File: src/rtl/pc_sequencer_if.sv
// Branch-decision to PC-sequencer bus: decoded branch inputs, fetch controls and the PC-stage outputs.
// master = upstream branch/decode logic, slave = pc_sequencer.
interface pc_sequencer_if #(
   parameter int unsigned ADDR_W = 32
);
   logic              branch;
   logic [1:0]        br_kind;
   logic [ADDR_W-1:0] br_offset;
   logic [ADDR_W-1:0] br_reg;
   logic              instr_valid;
   logic              stall;
   logic              halt_req;
   logic              resume;
   logic [ADDR_W-1:0] pc;
   logic              pc_valid;
   logic              link_we;
   logic [ADDR_W-1:0] link_data;
   logic              halted;
   logic              misalign_trap;

   modport master (
      output branch, br_kind, br_offset, br_reg, instr_valid, stall, halt_req, resume,
      input  pc, pc_valid, link_we, link_data, halted, misalign_trap
   );

   modport slave (
      input  branch, br_kind, br_offset, br_reg, instr_valid, stall, halt_req, resume,
      output pc, pc_valid, link_we, link_data, halted, misalign_trap
   );
endinterface

File: src/rtl/pc_sequencer.sv
// Program-counter stage: owns the architectural PC and selects sequential, relative, register or call targets.
// Handles stall, halt/resume and sticky misaligned-target trapping; all outputs are registered.
module pc_sequencer #(
   parameter int unsigned              ADDR_W   = 32,
   parameter logic [ADDR_W-1:0]        RESET_PC = '0,
   parameter int unsigned              STEP     = 4
) (
   input  logic               clk,
   input  logic               rst_n,
   pc_sequencer_if.slave      bus
);

   localparam logic [1:0] KIND_NONE = 2'b00;
   localparam logic [1:0] KIND_REL  = 2'b01;
   localparam logic [1:0] KIND_REG  = 2'b10;
   localparam logic [1:0] KIND_CALL = 2'b11;

   typedef enum logic [2:0] {
      BOOT  = 3'd0,
      RUN   = 3'd1,
      STALL = 3'd2,
      HALT  = 3'd3,
      TRAP  = 3'd4
   } state_t;

   state_t            state;
   logic              halt_pend;

   logic [ADDR_W-1:0] seq_pc;
   logic [ADDR_W-1:0] rel_pc;
   logic [ADDR_W-1:0] target;
   logic [ADDR_W-1:0] next_pc;
   logic              taken;
   logic              is_call;
   logic              misaligned;
   logic              halt_now;

   // Next-PC selection; all sums wrap modulo 2^ADDR_W.
   always_comb begin
      seq_pc     = bus.pc + ADDR_W'(STEP);
      rel_pc     = bus.pc + bus.br_offset;
      taken      = bus.instr_valid && bus.branch && (bus.br_kind != KIND_NONE);
      is_call    = (bus.br_kind == KIND_CALL);
      target     = seq_pc;
      case (bus.br_kind)
         KIND_REL:  target = rel_pc;
         KIND_REG:  target = bus.br_reg;
         KIND_CALL: target = rel_pc;
         default:   target = seq_pc;
      endcase
      misaligned = taken && (target[1:0] != 2'b00);
      next_pc    = taken ? target : seq_pc;
      halt_now   = bus.halt_req || halt_pend;
   end

   // Sequencer state and registered outputs.
   always_ff @(posedge clk or negedge rst_n) begin
      if (!rst_n) begin
         state             <= BOOT;
         halt_pend         <= 1'b0;
         bus.pc            <= RESET_PC;
         bus.pc_valid      <= 1'b0;
         bus.link_we       <= 1'b0;
         bus.link_data     <= '0;
         bus.halted        <= 1'b0;
         bus.misalign_trap <= 1'b0;
      end else begin
         bus.link_we <= 1'b0;
         case (state)
            BOOT: begin
               state        <= RUN;
               bus.pc_valid <= 1'b1;
            end

            RUN: begin
               if (bus.stall) begin
                  // Stall wins over a coincident halt; the halt is remembered for later.
                  state <= STALL;
                  if (bus.halt_req) begin
                     halt_pend <= 1'b1;
                  end
               end else if (misaligned) begin
                  state             <= TRAP;
                  halt_pend         <= 1'b0;
                  bus.pc_valid      <= 1'b0;
                  bus.misalign_trap <= 1'b1;
               end else begin
                  bus.pc <= next_pc;
                  if (taken && is_call) begin
                     bus.link_we   <= 1'b1;
                     bus.link_data <= seq_pc;
                  end
                  if (halt_now) begin
                     state        <= HALT;
                     halt_pend    <= 1'b0;
                     bus.pc_valid <= 1'b0;
                     bus.halted   <= 1'b1;
                  end
               end
            end

            STALL: begin
               if (bus.halt_req) begin
                  halt_pend <= 1'b1;
               end
               if (!bus.stall) begin
                  state <= RUN;
               end
            end

            HALT: begin
               // A coincident halt_req keeps the sequencer halted.
               if (bus.resume && !bus.halt_req) begin
                  state        <= RUN;
                  bus.pc_valid <= 1'b1;
                  bus.halted   <= 1'b0;
               end
            end

            TRAP: begin
               bus.pc_valid <= 1'b0;
            end

            default: begin
               state        <= BOOT;
               bus.pc_valid <= 1'b0;
            end
         endcase
      end
   end

endmodule

File: src/flat_wrapper.sv
// flat-port wrapper written by rule: the top's interface ports become plain ports
module pc_sequencer_flat 
#(
   parameter int unsigned              ADDR_W   = 32,
   parameter logic [ADDR_W-1:0]        RESET_PC = '0,
   parameter int unsigned              STEP     = 4
)
  (clk, rst_n, bus_branch, bus_br_kind, bus_br_offset, bus_br_reg, bus_instr_valid, bus_stall, bus_halt_req, bus_resume, bus_pc, bus_pc_valid, bus_link_we, bus_link_data, bus_halted, bus_misalign_trap);
  pc_sequencer_if #(.ADDR_W(ADDR_W)) bus_i ();
  input  logic clk;
  input  logic rst_n;
  input wire logic [$bits(bus_i.branch)-1:0] bus_branch;
  input wire logic [$bits(bus_i.br_kind)-1:0] bus_br_kind;
  input wire logic [$bits(bus_i.br_offset)-1:0] bus_br_offset;
  input wire logic [$bits(bus_i.br_reg)-1:0] bus_br_reg;
  input wire logic [$bits(bus_i.instr_valid)-1:0] bus_instr_valid;
  input wire logic [$bits(bus_i.stall)-1:0] bus_stall;
  input wire logic [$bits(bus_i.halt_req)-1:0] bus_halt_req;
  input wire logic [$bits(bus_i.resume)-1:0] bus_resume;
  output wire logic [$bits(bus_i.pc)-1:0] bus_pc;
  output wire logic [$bits(bus_i.pc_valid)-1:0] bus_pc_valid;
  output wire logic [$bits(bus_i.link_we)-1:0] bus_link_we;
  output wire logic [$bits(bus_i.link_data)-1:0] bus_link_data;
  output wire logic [$bits(bus_i.halted)-1:0] bus_halted;
  output wire logic [$bits(bus_i.misalign_trap)-1:0] bus_misalign_trap;
  assign bus_i.branch = bus_branch;
  assign bus_i.br_kind = bus_br_kind;
  assign bus_i.br_offset = bus_br_offset;
  assign bus_i.br_reg = bus_br_reg;
  assign bus_i.instr_valid = bus_instr_valid;
  assign bus_i.stall = bus_stall;
  assign bus_i.halt_req = bus_halt_req;
  assign bus_i.resume = bus_resume;
  assign bus_pc = bus_i.pc;
  assign bus_pc_valid = bus_i.pc_valid;
  assign bus_link_we = bus_i.link_we;
  assign bus_link_data = bus_i.link_data;
  assign bus_halted = bus_i.halted;
  assign bus_misalign_trap = bus_i.misalign_trap;
  pc_sequencer #(.ADDR_W(ADDR_W), .RESET_PC(RESET_PC), .STEP(STEP)) u_core (.clk(clk), .rst_n(rst_n), .bus(bus_i));
endmodule
File: config.mk
export PLATFORM = asap7
export DESIGN_NAME = pc_sequencer_flat
export DESIGN_NICKNAME = d
export VERILOG_FILES = /design/src/rtl/pc_sequencer_if.sv /design/src/rtl/pc_sequencer.sv /design/src/flat_wrapper.sv
export SDC_FILE = /design/constraint.sdc
export NUM_CORES = 1
export LEC_CHECK = 0
export BUFFER_PORTS_ARGS = -buffer_cell BUFx2_ASAP7_75t_R
export CAP_MARGIN = 20
export CORE_MARGIN = 1
export CORE_UTILIZATION = 55
export CORNER = TC
export CTS_BUF_LIST = BUFx8_ASAP7_75t_R BUFx16f_ASAP7_75t_R
export DETAILED_ROUTE_END_ITERATION = 8
export HOLD_SLACK_MARGIN = 6.0
export PLACE_DENSITY = 0.83
export SYNTH_ARGS = -nofsm -noshare
export SYNTH_HDL_FRONTEND = slang
export SYNTH_SLANG_ARGS = --single-unit
File: constraint.sdc
# times in ps, capacitances in fF
create_clock -name clk -period 1520 [get_ports clk]
set_input_delay 456 -clock clk [delete_from_list [all_inputs] [get_ports clk]]
set_output_delay 456 -clock clk [all_outputs]
set_load 1 [all_outputs]
==> flow_summary.toml, run 1 <==
[clock_network]
cts-resized-gates = 0
number_of_sinks_driven_by_the_clock_tree = 72
cts.htree.levels = 3
clkLatencyLatePin_ps = 55
cts-buffers-inserted = 9
max-clock-path-buffers = 2
postCtsSetupRepairBufs = 0
clk_root_buffer_cell = "BUFx8_ASAP7_75t_R"
cts.reportedPaths.clkPinSlew_ps = 16
tritoncts = "done"
cts-hold-fix-buffers = 0

[worst_setup_path]
cp_data_arrival_time_ps = 985
crit_path_max_fanout = 36
timing.critical_path.to_type = "flip-flop"
path_class = "primary input to flip-flop"
required_ps = 1568
startpoint_type = "primary input"

[final_layout]
post-route-cell-area_sq_um = 116
area_delta_synth_final_pct = 16.0
final_layout_size_suffix_gt1_share_pct = 41.8
fill_cells = 1001
n_diodes = 0
finalNetCount = 1041
fin_util_pct = 65.3
fin_cells = 1069

[timing]
fin_hold_ws_ps = 56.3
finClkSkew_ps = 3.41
maxSlewViolCount = 0
max_slew_margin_pct = 39.4
final-hold-violation-count = 0
post-route-min-period_ps = 938
report.final.setup_viol = 0
min_period_over_period_pct = 61.7
setup_tns_ps = 0
tightestPinTransition_ps = 194
setup_slack_ps = 582
grt_setup_unrepaired = "false"
fmax_ghz = 1.07

[synthesis]
ys.warnings.count = 1
synth_top_cells_by_area = "DFFASRHQNx1_ASAP7_75t_R (27%), XNOR2x2_ASAP7_75t_R (10%), AO21x1_ASAP7_75t_R (7.9%)"
synth_ff_type = "DFFASRHQNx1_ASAP7_75t_R"
synth_top_cell_area_share_pct = 27.2
yosysMostFrequentCell = "AO21x1_ASAP7_75t_R"
synth_common_cells = "AO21x1_ASAP7_75t_R (91), INVx1_ASAP7_75t_R (88), DFFASRHQNx1_ASAP7_75t_R (72), XNOR2x2_ASAP7_75t_R (64), AND2x2_ASAP7_75t_R (61)"
synth_cell_type_count = 40
synthesis.area_sq_um = 100
asyncSetResetFlopFracSynth_pct = 100
synth_top_area_cell = "DFFASRHQNx1_ASAP7_75t_R"
syn_inst = 781
synth.avg_cell_area_sq_um = 0.128
synth_sequential_area_ratio_pct = 27.2
yosys_register_bits = 72

[global_routing]
grt_util_m3_pct = 24.3
grt_util_m4_pct = 2.89
grt-busiest-layer = "M2"
grtUsageTotal_pct = 12.3
via_count_of_the_first_global_routing_pass = 7489
grt_pass1_wl_um = 3810
globalRoute.totalOverflow = 0
global_route.usage.m2_pct = 28.1
pin_count_of_the_biggest_net_entering_global_routing = 73

[power_and_ir_drop]
total_switching_power_uw = 195
power.share.clock_pct = 9.8
peakVddDrop_mv = 0.928
cellPowerDensity_nw_per_um2 = 4090
sequentialPowerShare_pct = 25.6
p_int_uw = 279
power.combinational.fraction_pct = 64.7
power.share.switching_pct = 41.2
overall_power_uw = 475
cellLeakagePower_nw = 83.4

[routing]
antenna_violating_nets_post_route = 0
routed_wire_length_per_instance_um = 2.31
drt_iter0_markers = 250
per_cell_via_count_in_the_routed_design = 7.81
route.m3.wl_um = 1210
dr_wl_m4_um = 316
drt_first_pass_iters = 4
detailroute.via_count = 8352
remaining_drc_errors = 0
route.final.wire_length_um = 2470
wl_m2_um = 828

[die]
io_pins = 141
start_util_pct = 56.3
rows = 49
fp.coreArea_sq_um = 178
fp.dieArea_sq_um = 240
die-height_um = 15.5
die_x_um = 15.5

[flow_run]
drv_cap = 0

[run_status]
status = "finished, final reports clean"

[placed_design]
replace_congestion = 0.611
place_hpwl_um = 1890
post_place_worst_slack_ps = 535
place_area_sq_um = 114
dpl.cell_count = 1053
port_buffers = 140

[min_path]
min_path_type = "flip-flop to flip-flop"
==> critical path: stages <==
cell and delay, ps:
BUFx2_ASAP7_75t_R 63, INVx1_ASAP7_75t_R 82, OA211x2_ASAP7_75t_R 66, OA21x2_ASAP7_75t_R 32, NOR2x1_ASAP7_75t_R 37, AND2x2_ASAP7_75t_R 78
NAND2x1_ASAP7_75t_R 56, AO221x1_ASAP7_75t_R 44, OR3x1_ASAP7_75t_R 29, OA211x2_ASAP7_75t_R 37
==> cells in the final DEF, fill, tap and decap left out, types with 4 or more instances in the layout <==
master / instances
AND3x1_ASAP7_75t_R: 20
OR3x1_ASAP7_75t_R: 25
OR2x2_ASAP7_75t_R: 23
BUFx2_ASAP7_75t_R: 140
AO21x1_ASAP7_75t_R: 91
OA211x2_ASAP7_75t_R: 30
OR4x1_ASAP7_75t_R: 6
XNOR2x2_ASAP7_75t_R: 64
TIEHIx1_ASAP7_75t_R: 72
NAND2x1_ASAP7_75t_R: 28
DFFASRHQNx1_ASAP7_75t_R: 72
OA21x2_ASAP7_75t_R: 25
AOI22x1_ASAP7_75t_R: 9
BUFx3_ASAP7_75t_R: 4
NAND3x1_ASAP7_75t_R: 6
INVx1_ASAP7_75t_R: 88
AO32x1_ASAP7_75t_R: 9
AO31x2_ASAP7_75t_R: 7
OAI21x1_ASAP7_75t_R: 23
XOR2x2_ASAP7_75t_R: 13
AND2x2_ASAP7_75t_R: 61
AO221x1_ASAP7_75t_R: 24
MAJx2_ASAP7_75t_R: 12
NOR2x1_ASAP7_75t_R: 36
AOI21x1_ASAP7_75t_R: 13
AND4x1_ASAP7_75t_R: 15
AO22x1_ASAP7_75t_R: 13
BUFx8_ASAP7_75t_R: 10
==> flip-flops by register name, summed over array words and instances, names as in the netlist <==
register                  flops
u_core.bus.link_we            1
u_core.bus.misalign_trap      1
u_core.bus.link_data         32
u_core.bus.pc                32
u_core.bus.halted             1
u_core.state                  3
u_core.halt_pend              1
u_core.bus.pc_valid           1
==> metal layers <==
| metal | vias to the layer above | part of all wire [%] |
|---|---|---|
| M6 | 0 | 0 |
| M4 | 126 | 13 |
| M1 | 3038 | - |
| M7 | - | 0 |
| M5 | 0 | 4.7 |
| M3 | 664 | 49 |
| M2 | 4524 | 33 |
==> kinds of logic (layout without fill, tap and decap cells) <==
family / after synthesis / in the layout / share of synthesized area [%]
other: 1 / 72 / 0.0437
AO/OA/AOI/OAI: 261 / 261 / 30.6
adder cells (fa/ha/maj): 13 / 13 / 1.78
XOR/XNOR: 78 / 78 / 12.5
buffers and inverters: 129 / 248 / 6.94
flip-flops: 72 / 72 / 27.2
AND/OR/NAND/NOR: 227 / 227 / 20.9
==> power groups by stage <==
stage                     combinational, mW  clock (mW)  sequential [mW]
after global routing                  0.320      0.0483            0.123
after floorplan                       0.264           0            0.109
final                                 0.307      0.0463            0.121
after detailed placement              0.304           0            0.122
after CTS                             0.305      0.0464            0.121
after global placement                0.303           0            0.122
==> layout make-up <==
type                    count  area [sq um]  area share [%]
clock buffers              10          1.75            1.51
clock inverters             5         0.394           0.339
inverters                  88          3.85            3.31
multi-input cells         579          65.9            56.7
flip-flops and latches     72          27.3            23.5
well taps                  98          2.86            2.46
tie cells                  72          3.15            2.71
repair buffers            145          11.0            9.46
==> path summary, 6_finish.rpt <==
path | startpoint | to | slack [ps] | cells after the start
worst max register to register | u_core.bus.pc[0] | u_core.bus.pc[27] | 988 | 11
worst min register to register | u_core.bus.link_data[20] | u_core.bus.link_data[20] | 56 | 1
worst min-delay path | u_core.bus.link_data[20] | u_core.bus.link_data[20] | 56 | 1
worst max-delay path | bus_br_kind[0] | u_core.bus.pc[27] | 582 | 10
max in group asynchronous | rst_n | u_core.bus.pc[21] | 1005 | 3
min in group asynchronous | rst_n | u_core.bus.link_data[0] | 423 | 2
Note: power is estimated with default switching activity, not from simulation.
==> inputs of run 2 (changes only) <==
==> constraint.sdc (replaced) <==
# times in ps, capacitances in fF
create_clock -name clk -period 921 [get_ports clk]
set_input_delay 276.3 -clock clk [delete_from_list [all_inputs] [get_ports clk]]
set_output_delay 276.3 -clock clk [all_outputs]
set_load 1 [all_outputs]
==> run 2 against run 1 <==
Worst setup slack lost 430 ps. Sequential cell count is the same. Total power grew 64%. Cell count is essentially flat. Global-route usage shrank 0.16 points. Largest cell class unchanged. Routed wire length shrank 1.1%. Design area shrank 0.44%. Sequential power grew 66%. Worst hold slack gained 0.40 ps. Critical path type unchanged. Critical endpoint unchanged. Clock power grew 57%. Sequential share of layout area grew 0.10 points.
==> flow_summary.toml, run 2 (synthesized netlist as in run 1, its figures left out) <==
[run_status]
status = "finished, final reports clean"

[clock_network]
cts-resized-gates = 0
number_of_sinks_driven_by_the_clock_tree = 72
cts-buffers-inserted = 9
max-clock-path-buffers = 2
cts-hold-fix-buffers = 0
clkLatencyLatePin_ps = 55
clk_root_buffer_cell = "BUFx8_ASAP7_75t_R"
postCtsSetupRepairBufs = 0
cts.reportedPaths.clkPinSlew_ps = 16
tritoncts = "done"
cts.htree.levels = 3

[routing]
detailroute.via_count = 8301
route.final.wire_length_um = 2440
remaining_drc_errors = 0
antenna_violating_nets_post_route = 0
per_cell_via_count_in_the_routed_design = 7.77
routed_wire_length_per_instance_um = 2.29
drt_iter0_markers = 267
wl_m2_um = 842
route.m3.wl_um = 1210
dr_wl_m4_um = 289
drt_first_pass_iters = 5

[timing]
report.final.setup_viol = 0
max_slew_margin_pct = 21.7
final-hold-violation-count = 0
grt_setup_unrepaired = "false"
min_period_over_period_pct = 83.4
post-route-min-period_ps = 769
fmax_ghz = 1.30
tightestPinTransition_ps = 251
finClkSkew_ps = 3.74
maxSlewViolCount = 0
setup_tns_ps = 0

[worst_setup_path]
startpoint_type = "primary input"
cp_num_buf_inv = 2
path_class = "primary input to flip-flop"
cp_data_arrival_time_ps = 816
crit_path_max_cell_delay_ps = 83
cp_cell_sequence = "BUFx2 > INVx1 > OA211x2 > OA21x2 > NOR2x1 > AND2x2 > NAND2x1 > AO221x1 > OR3x1 > OA211x2"
timing.critical_path.to_type = "flip-flop"
critical-path-top-cell-by-count = "OA211x2_ASAP7_75t_R"
critPathSlowestCell = "INVx1_ASAP7_75t_R"
required_ps = 969
crit_path_max_fanout = 36
worst_path_dominant_cell_family = "simple AND/OR/NAND/NOR gates"

[final_layout]
post-route-cell-area_sq_um = 116
finalNetCount = 1040
fill_cells = 1027
commonest_non_fill_non_tap_cells_in_the_layout = "BUFx2_ASAP7_75t_R (140), AO21x1_ASAP7_75t_R (91), INVx1_ASAP7_75t_R (88)"
fin_util_pct = 65.0
mostFrequentLayoutCell = "BUFx2_ASAP7_75t_R"
final_layout_size_suffix_gt1_share_pct = 41.8
area_delta_synth_final_pct = 15.5
top_registers = "u_core.bus.link_data: 32 flops, u_core.bus.pc: 32 flops, u_core.state: 3 flops"
n_diodes = 0

[min_path]
min_path_type = "flip-flop to flip-flop"

[die]
die_x_um = 15.5
start_util_pct = 56.3
io_pins = 141
die-height_um = 15.5
fp.coreArea_sq_um = 178
rows = 49
fp.dieArea_sq_um = 240

[global_routing]
pin_count_of_the_biggest_net_entering_global_routing = 73
grt_pass1_wl_um = 3770
globalRoute.totalOverflow = 0
grtUsageTotal_pct = 12.1
via_count_of_the_first_global_routing_pass = 7385

[placed_design]
port_buffers = 140
replace_congestion = 0.595
place_area_sq_um = 114
place_hpwl_um = 1870

[power_and_ir_drop]
cellPowerDensity_nw_per_um2 = 6730
peakVddDrop_mv = 1.71
cellLeakagePower_nw = 82.7

[flow_run]
drv_cap = 0
-- run 2: cell count changes in the layout (fill, tap and decap cells not counted), sizes merged --
cell | previous run | this run
BUF | 155 | 153
INV | 93 | 94
-- run 2: layout make-up --
| cell class | count | area [sq um] | area share, % |
|---|---|---|---|
| Clock inverter | 6 | 0.437 | 0.378 |
| Inverter | 88 | 3.85 | 3.33 |
| Tap cell | 98 | 2.86 | 2.47 |
| Multi-Input combinational cell | 579 | 65.9 | 57.0 |
| Sequential cell | 72 | 27.3 | 23.6 |
| Tie cell | 72 | 3.15 | 2.72 |
| Timing Repair Buffer | 144 | 10.6 | 9.18 |
| Clock buffer | 9 | 1.57 | 1.36 |
-- run 2: path summary, 6_finish.rpt --
path,cells past startpoint,startpoint,slack (ps),to
setup / recovery,10,bus_br_kind[0],152,u_core.bus.pc[27]
hold / removal,1,u_core.bus.link_data[20],57,u_core.bus.link_data[20]
setup reg to reg,11,u_core.bus.pc[0],389,u_core.bus.pc[27]
hold reg to reg,1,u_core.bus.link_data[20],57,u_core.bus.link_data[20]
max in group asynchronous,2,rst_n,588,u_core.bus.link_data[21]
min in group asynchronous,2,rst_n,264,u_core.bus.link_data[0]
-- run 2: stage by stage --
stage               worst slack (ps)  hold WS, ps  power, mW  std cells
floorplan                        269         54.8      0.616        852
global placement                 119         56.9      0.701       1053
detailed placement               111         57.2      0.703       1053
CTS                              167         56.8      0.776       1068
global route                     146         58.5      0.806       1068
finish                           152         56.7      0.779       1068
-- run 2: layer usage --
layer	GRT usage (%)	share of wire [%]	up-vias
M7	0	0	-
M6	0	0.041	0
M5	4.03	4.0	2
M4	2.40	12	108
M3	24.8	50	635
M2	27.8	34	4520
M1	-	-	3036
-- run 2: power by group --
group	switching, mW	internal [mW]
sequential	0.0508	0.150
combinational	0.234	0.272
clock	0.0370	0.0356
==> inputs of run 3 (changes only) <==
--- a/config.mk
+++ b/config.mk
@@ -8,12 +8,12 @@
 export BUFFER_PORTS_ARGS = -buffer_cell BUFx2_ASAP7_75t_R
 export CAP_MARGIN = 20
 export CORE_MARGIN = 1
-export CORE_UTILIZATION = 55
+export CORE_UTILIZATION = 52
 export CORNER = TC
 export CTS_BUF_LIST = BUFx8_ASAP7_75t_R BUFx16f_ASAP7_75t_R
 export DETAILED_ROUTE_END_ITERATION = 8
 export HOLD_SLACK_MARGIN = 6.0
-export PLACE_DENSITY = 0.83
+export PLACE_DENSITY = 0.82
 export SYNTH_ARGS = -nofsm -noshare
 export SYNTH_HDL_FRONTEND = slang
 export SYNTH_SLANG_ARGS = --single-unit
==> constraint.sdc (replaced) <==
# times in ps, capacitances in fF
create_clock -name clk -period 670 [get_ports clk]
set_input_delay 201 -clock clk [delete_from_list [all_inputs] [get_ports clk]]
set_output_delay 201 -clock clk [all_outputs]
set_load 1 [all_outputs]
==> run 3 against run 2 <==
Via count fell by 0.39%. Worst setup slack got worse by 19 ps. Combinational power rose by 38%.
==> flow_summary.toml, run 3 (synthesized netlist as in run 1, its figures left out) <==
[clock_network]
tritoncts = "done"
cts-buffers-inserted = 9
cts.htree.levels = 3
number_of_sinks_driven_by_the_clock_tree = 72
clkLatencyLatePin_ps = 55
postCtsSetupRepairBufs = 0
cts-hold-fix-buffers = 0
max-clock-path-buffers = 2
cts.reportedPaths.clkPinSlew_ps = 16
cts-resized-gates = 0
clk_root_buffer_cell = "BUFx8_ASAP7_75t_R"

[power_and_ir_drop]
peakVddDrop_mv = 2.18
cellPowerDensity_nw_per_um2 = 9310
overall_power_mw = 1.09
cellLeakagePower_nw = 84.4

[timing]
max_slew_margin_pct = 24.7
tightestPinTransition_ps = 241
final-hold-violation-count = 0
fmax_ghz = 1.86
post-route-min-period_ps = 537
finClkSkew_ps = 3.14
setup_tns_ps = 0
report.final.setup_viol = 0
min_period_over_period_pct = 80.1
maxSlewViolCount = 0
grt_setup_unrepaired = "false"
fin_hold_ws_ps = 56.2

[placed_design]
port_buffers = 140
place_hpwl_um = 1950
place_area_sq_um = 114
replace_congestion = 0.600

[worst_setup_path]
path_class = "primary input to flip-flop"
crit_path_max_fanout = 23
timing.critical_path.to_type = "flip-flop"
cp_data_arrival_time_ps = 572
required_ps = 706
startpoint_type = "primary input"

[die]
io_pins = 141
rows = 51
die_x_um = 15.9
fp.coreArea_sq_um = 190
die-height_um = 15.9
start_util_pct = 52.6
fp.dieArea_sq_um = 252

[routing]
remaining_drc_errors = 0
antenna_violating_nets_post_route = 0
route.final.wire_length_um = 2520
drt_first_pass_iters = 4
detailroute.via_count = 8269
routed_wire_length_per_instance_um = 2.33
per_cell_via_count_in_the_routed_design = 7.65
drt_iter0_markers = 286

[final_layout]
final_layout_size_suffix_gt1_share_pct = 42.3
mostFrequentLayoutCell = "BUFx2_ASAP7_75t_R"
post-route-cell-area_sq_um = 117
area_delta_synth_final_pct = 16.6
commonest_non_fill_non_tap_cells_in_the_layout = "BUFx2_ASAP7_75t_R (140), AO21x1_ASAP7_75t_R (91), INVx1_ASAP7_75t_R (88)"
top_registers = "u_core.bus.link_data: 32 flops, u_core.bus.pc: 32 flops, u_core.state: 3 flops"
finalNetCount = 1048
fin_util_pct = 61.4
n_diodes = 0
fill_cells = 1082

[min_path]
min_path_type = "flip-flop to flip-flop"

[flow_run]
drv_cap = 0

[global_routing]
via_count_of_the_first_global_routing_pass = 7476
globalRoute.totalOverflow = 0
pin_count_of_the_biggest_net_entering_global_routing = 49
grtUsageTotal_pct = 12.1
grt_pass1_wl_um = 3850

[run_status]
status = "finished, final reports clean"
## run 3: routing by layer
metal	wire, um	GRT usage, %	up-vias
M3	1220	24.5	625
M7	0	0	-
M1	-	-	3053
M4	337	3.30	95
M6	0	0	0
M2	861	28.1	4496
M5	98	3.41	0
## run 3: critical path, stage by stage
cell and delay, ps:
BUFx2_ASAP7_75t_R 18, AND2x2_ASAP7_75t_R 23, FAx1_ASAP7_75t_R 49, AOI21x1_ASAP7_75t_R 19, OA21x2_ASAP7_75t_R 33, NOR2x1_ASAP7_75t_R 36, AND3x1_ASAP7_75t_R 46, AND3x1_ASAP7_75t_R 49
BUFx3_ASAP7_75t_R 54, OA21x2_ASAP7_75t_R 35
## run 3: final timing paths
kind | cells past startpoint | endpoint | startpoint | slack (ps)
max | 10 | u_core.bus.link_data[13] | bus_br_offset[0] | 133
max reg2reg | 9 | u_core.bus.pc[23] | u_core.bus.pc[3] | 144
min reg2reg | 1 | u_core.bus.link_data[20] | u_core.bus.link_data[20] | 56
min in group asynchronous | 1 | u_core.bus.link_data[5] | rst_n | 180
max in group asynchronous | 2 | u_core.bus.pc[18] | rst_n | 367
min | 1 | u_core.bus.link_data[20] | u_core.bus.link_data[20] | 56
## run 3: report_power, final
part | leakage (nW) | switching [mW] | total, mW | internal [mW]
clock network | 3.22 | 0.0517 | 0.115 | 0.0630
logic | 67.8 | 0.323 | 0.698 | 0.375
registers | 13.3 | 0.0693 | 0.275 | 0.206
## run 3: final cells by class
class                           instances  area, sq um  area share (%)
Tap cell                              102         2.97            2.55
Tie cell                               72         3.15            2.70
Clock inverter                          4        0.321           0.275
Timing Repair Buffer                  152         11.3            9.64
Sequential cell                        72         27.3            23.4
Inverter                               88         3.85            3.30
Multi-Input combinational cell        579         65.9            56.4
Clock buffer                           12         2.10            1.80
## run 3: metrics by stage
step                cells  setup WS, ps
detailed placement   1065          79.3
CTS                  1081           137
global route         1081           125
global placement     1065          91.0
floorplan             852          92.9
finish               1081           133
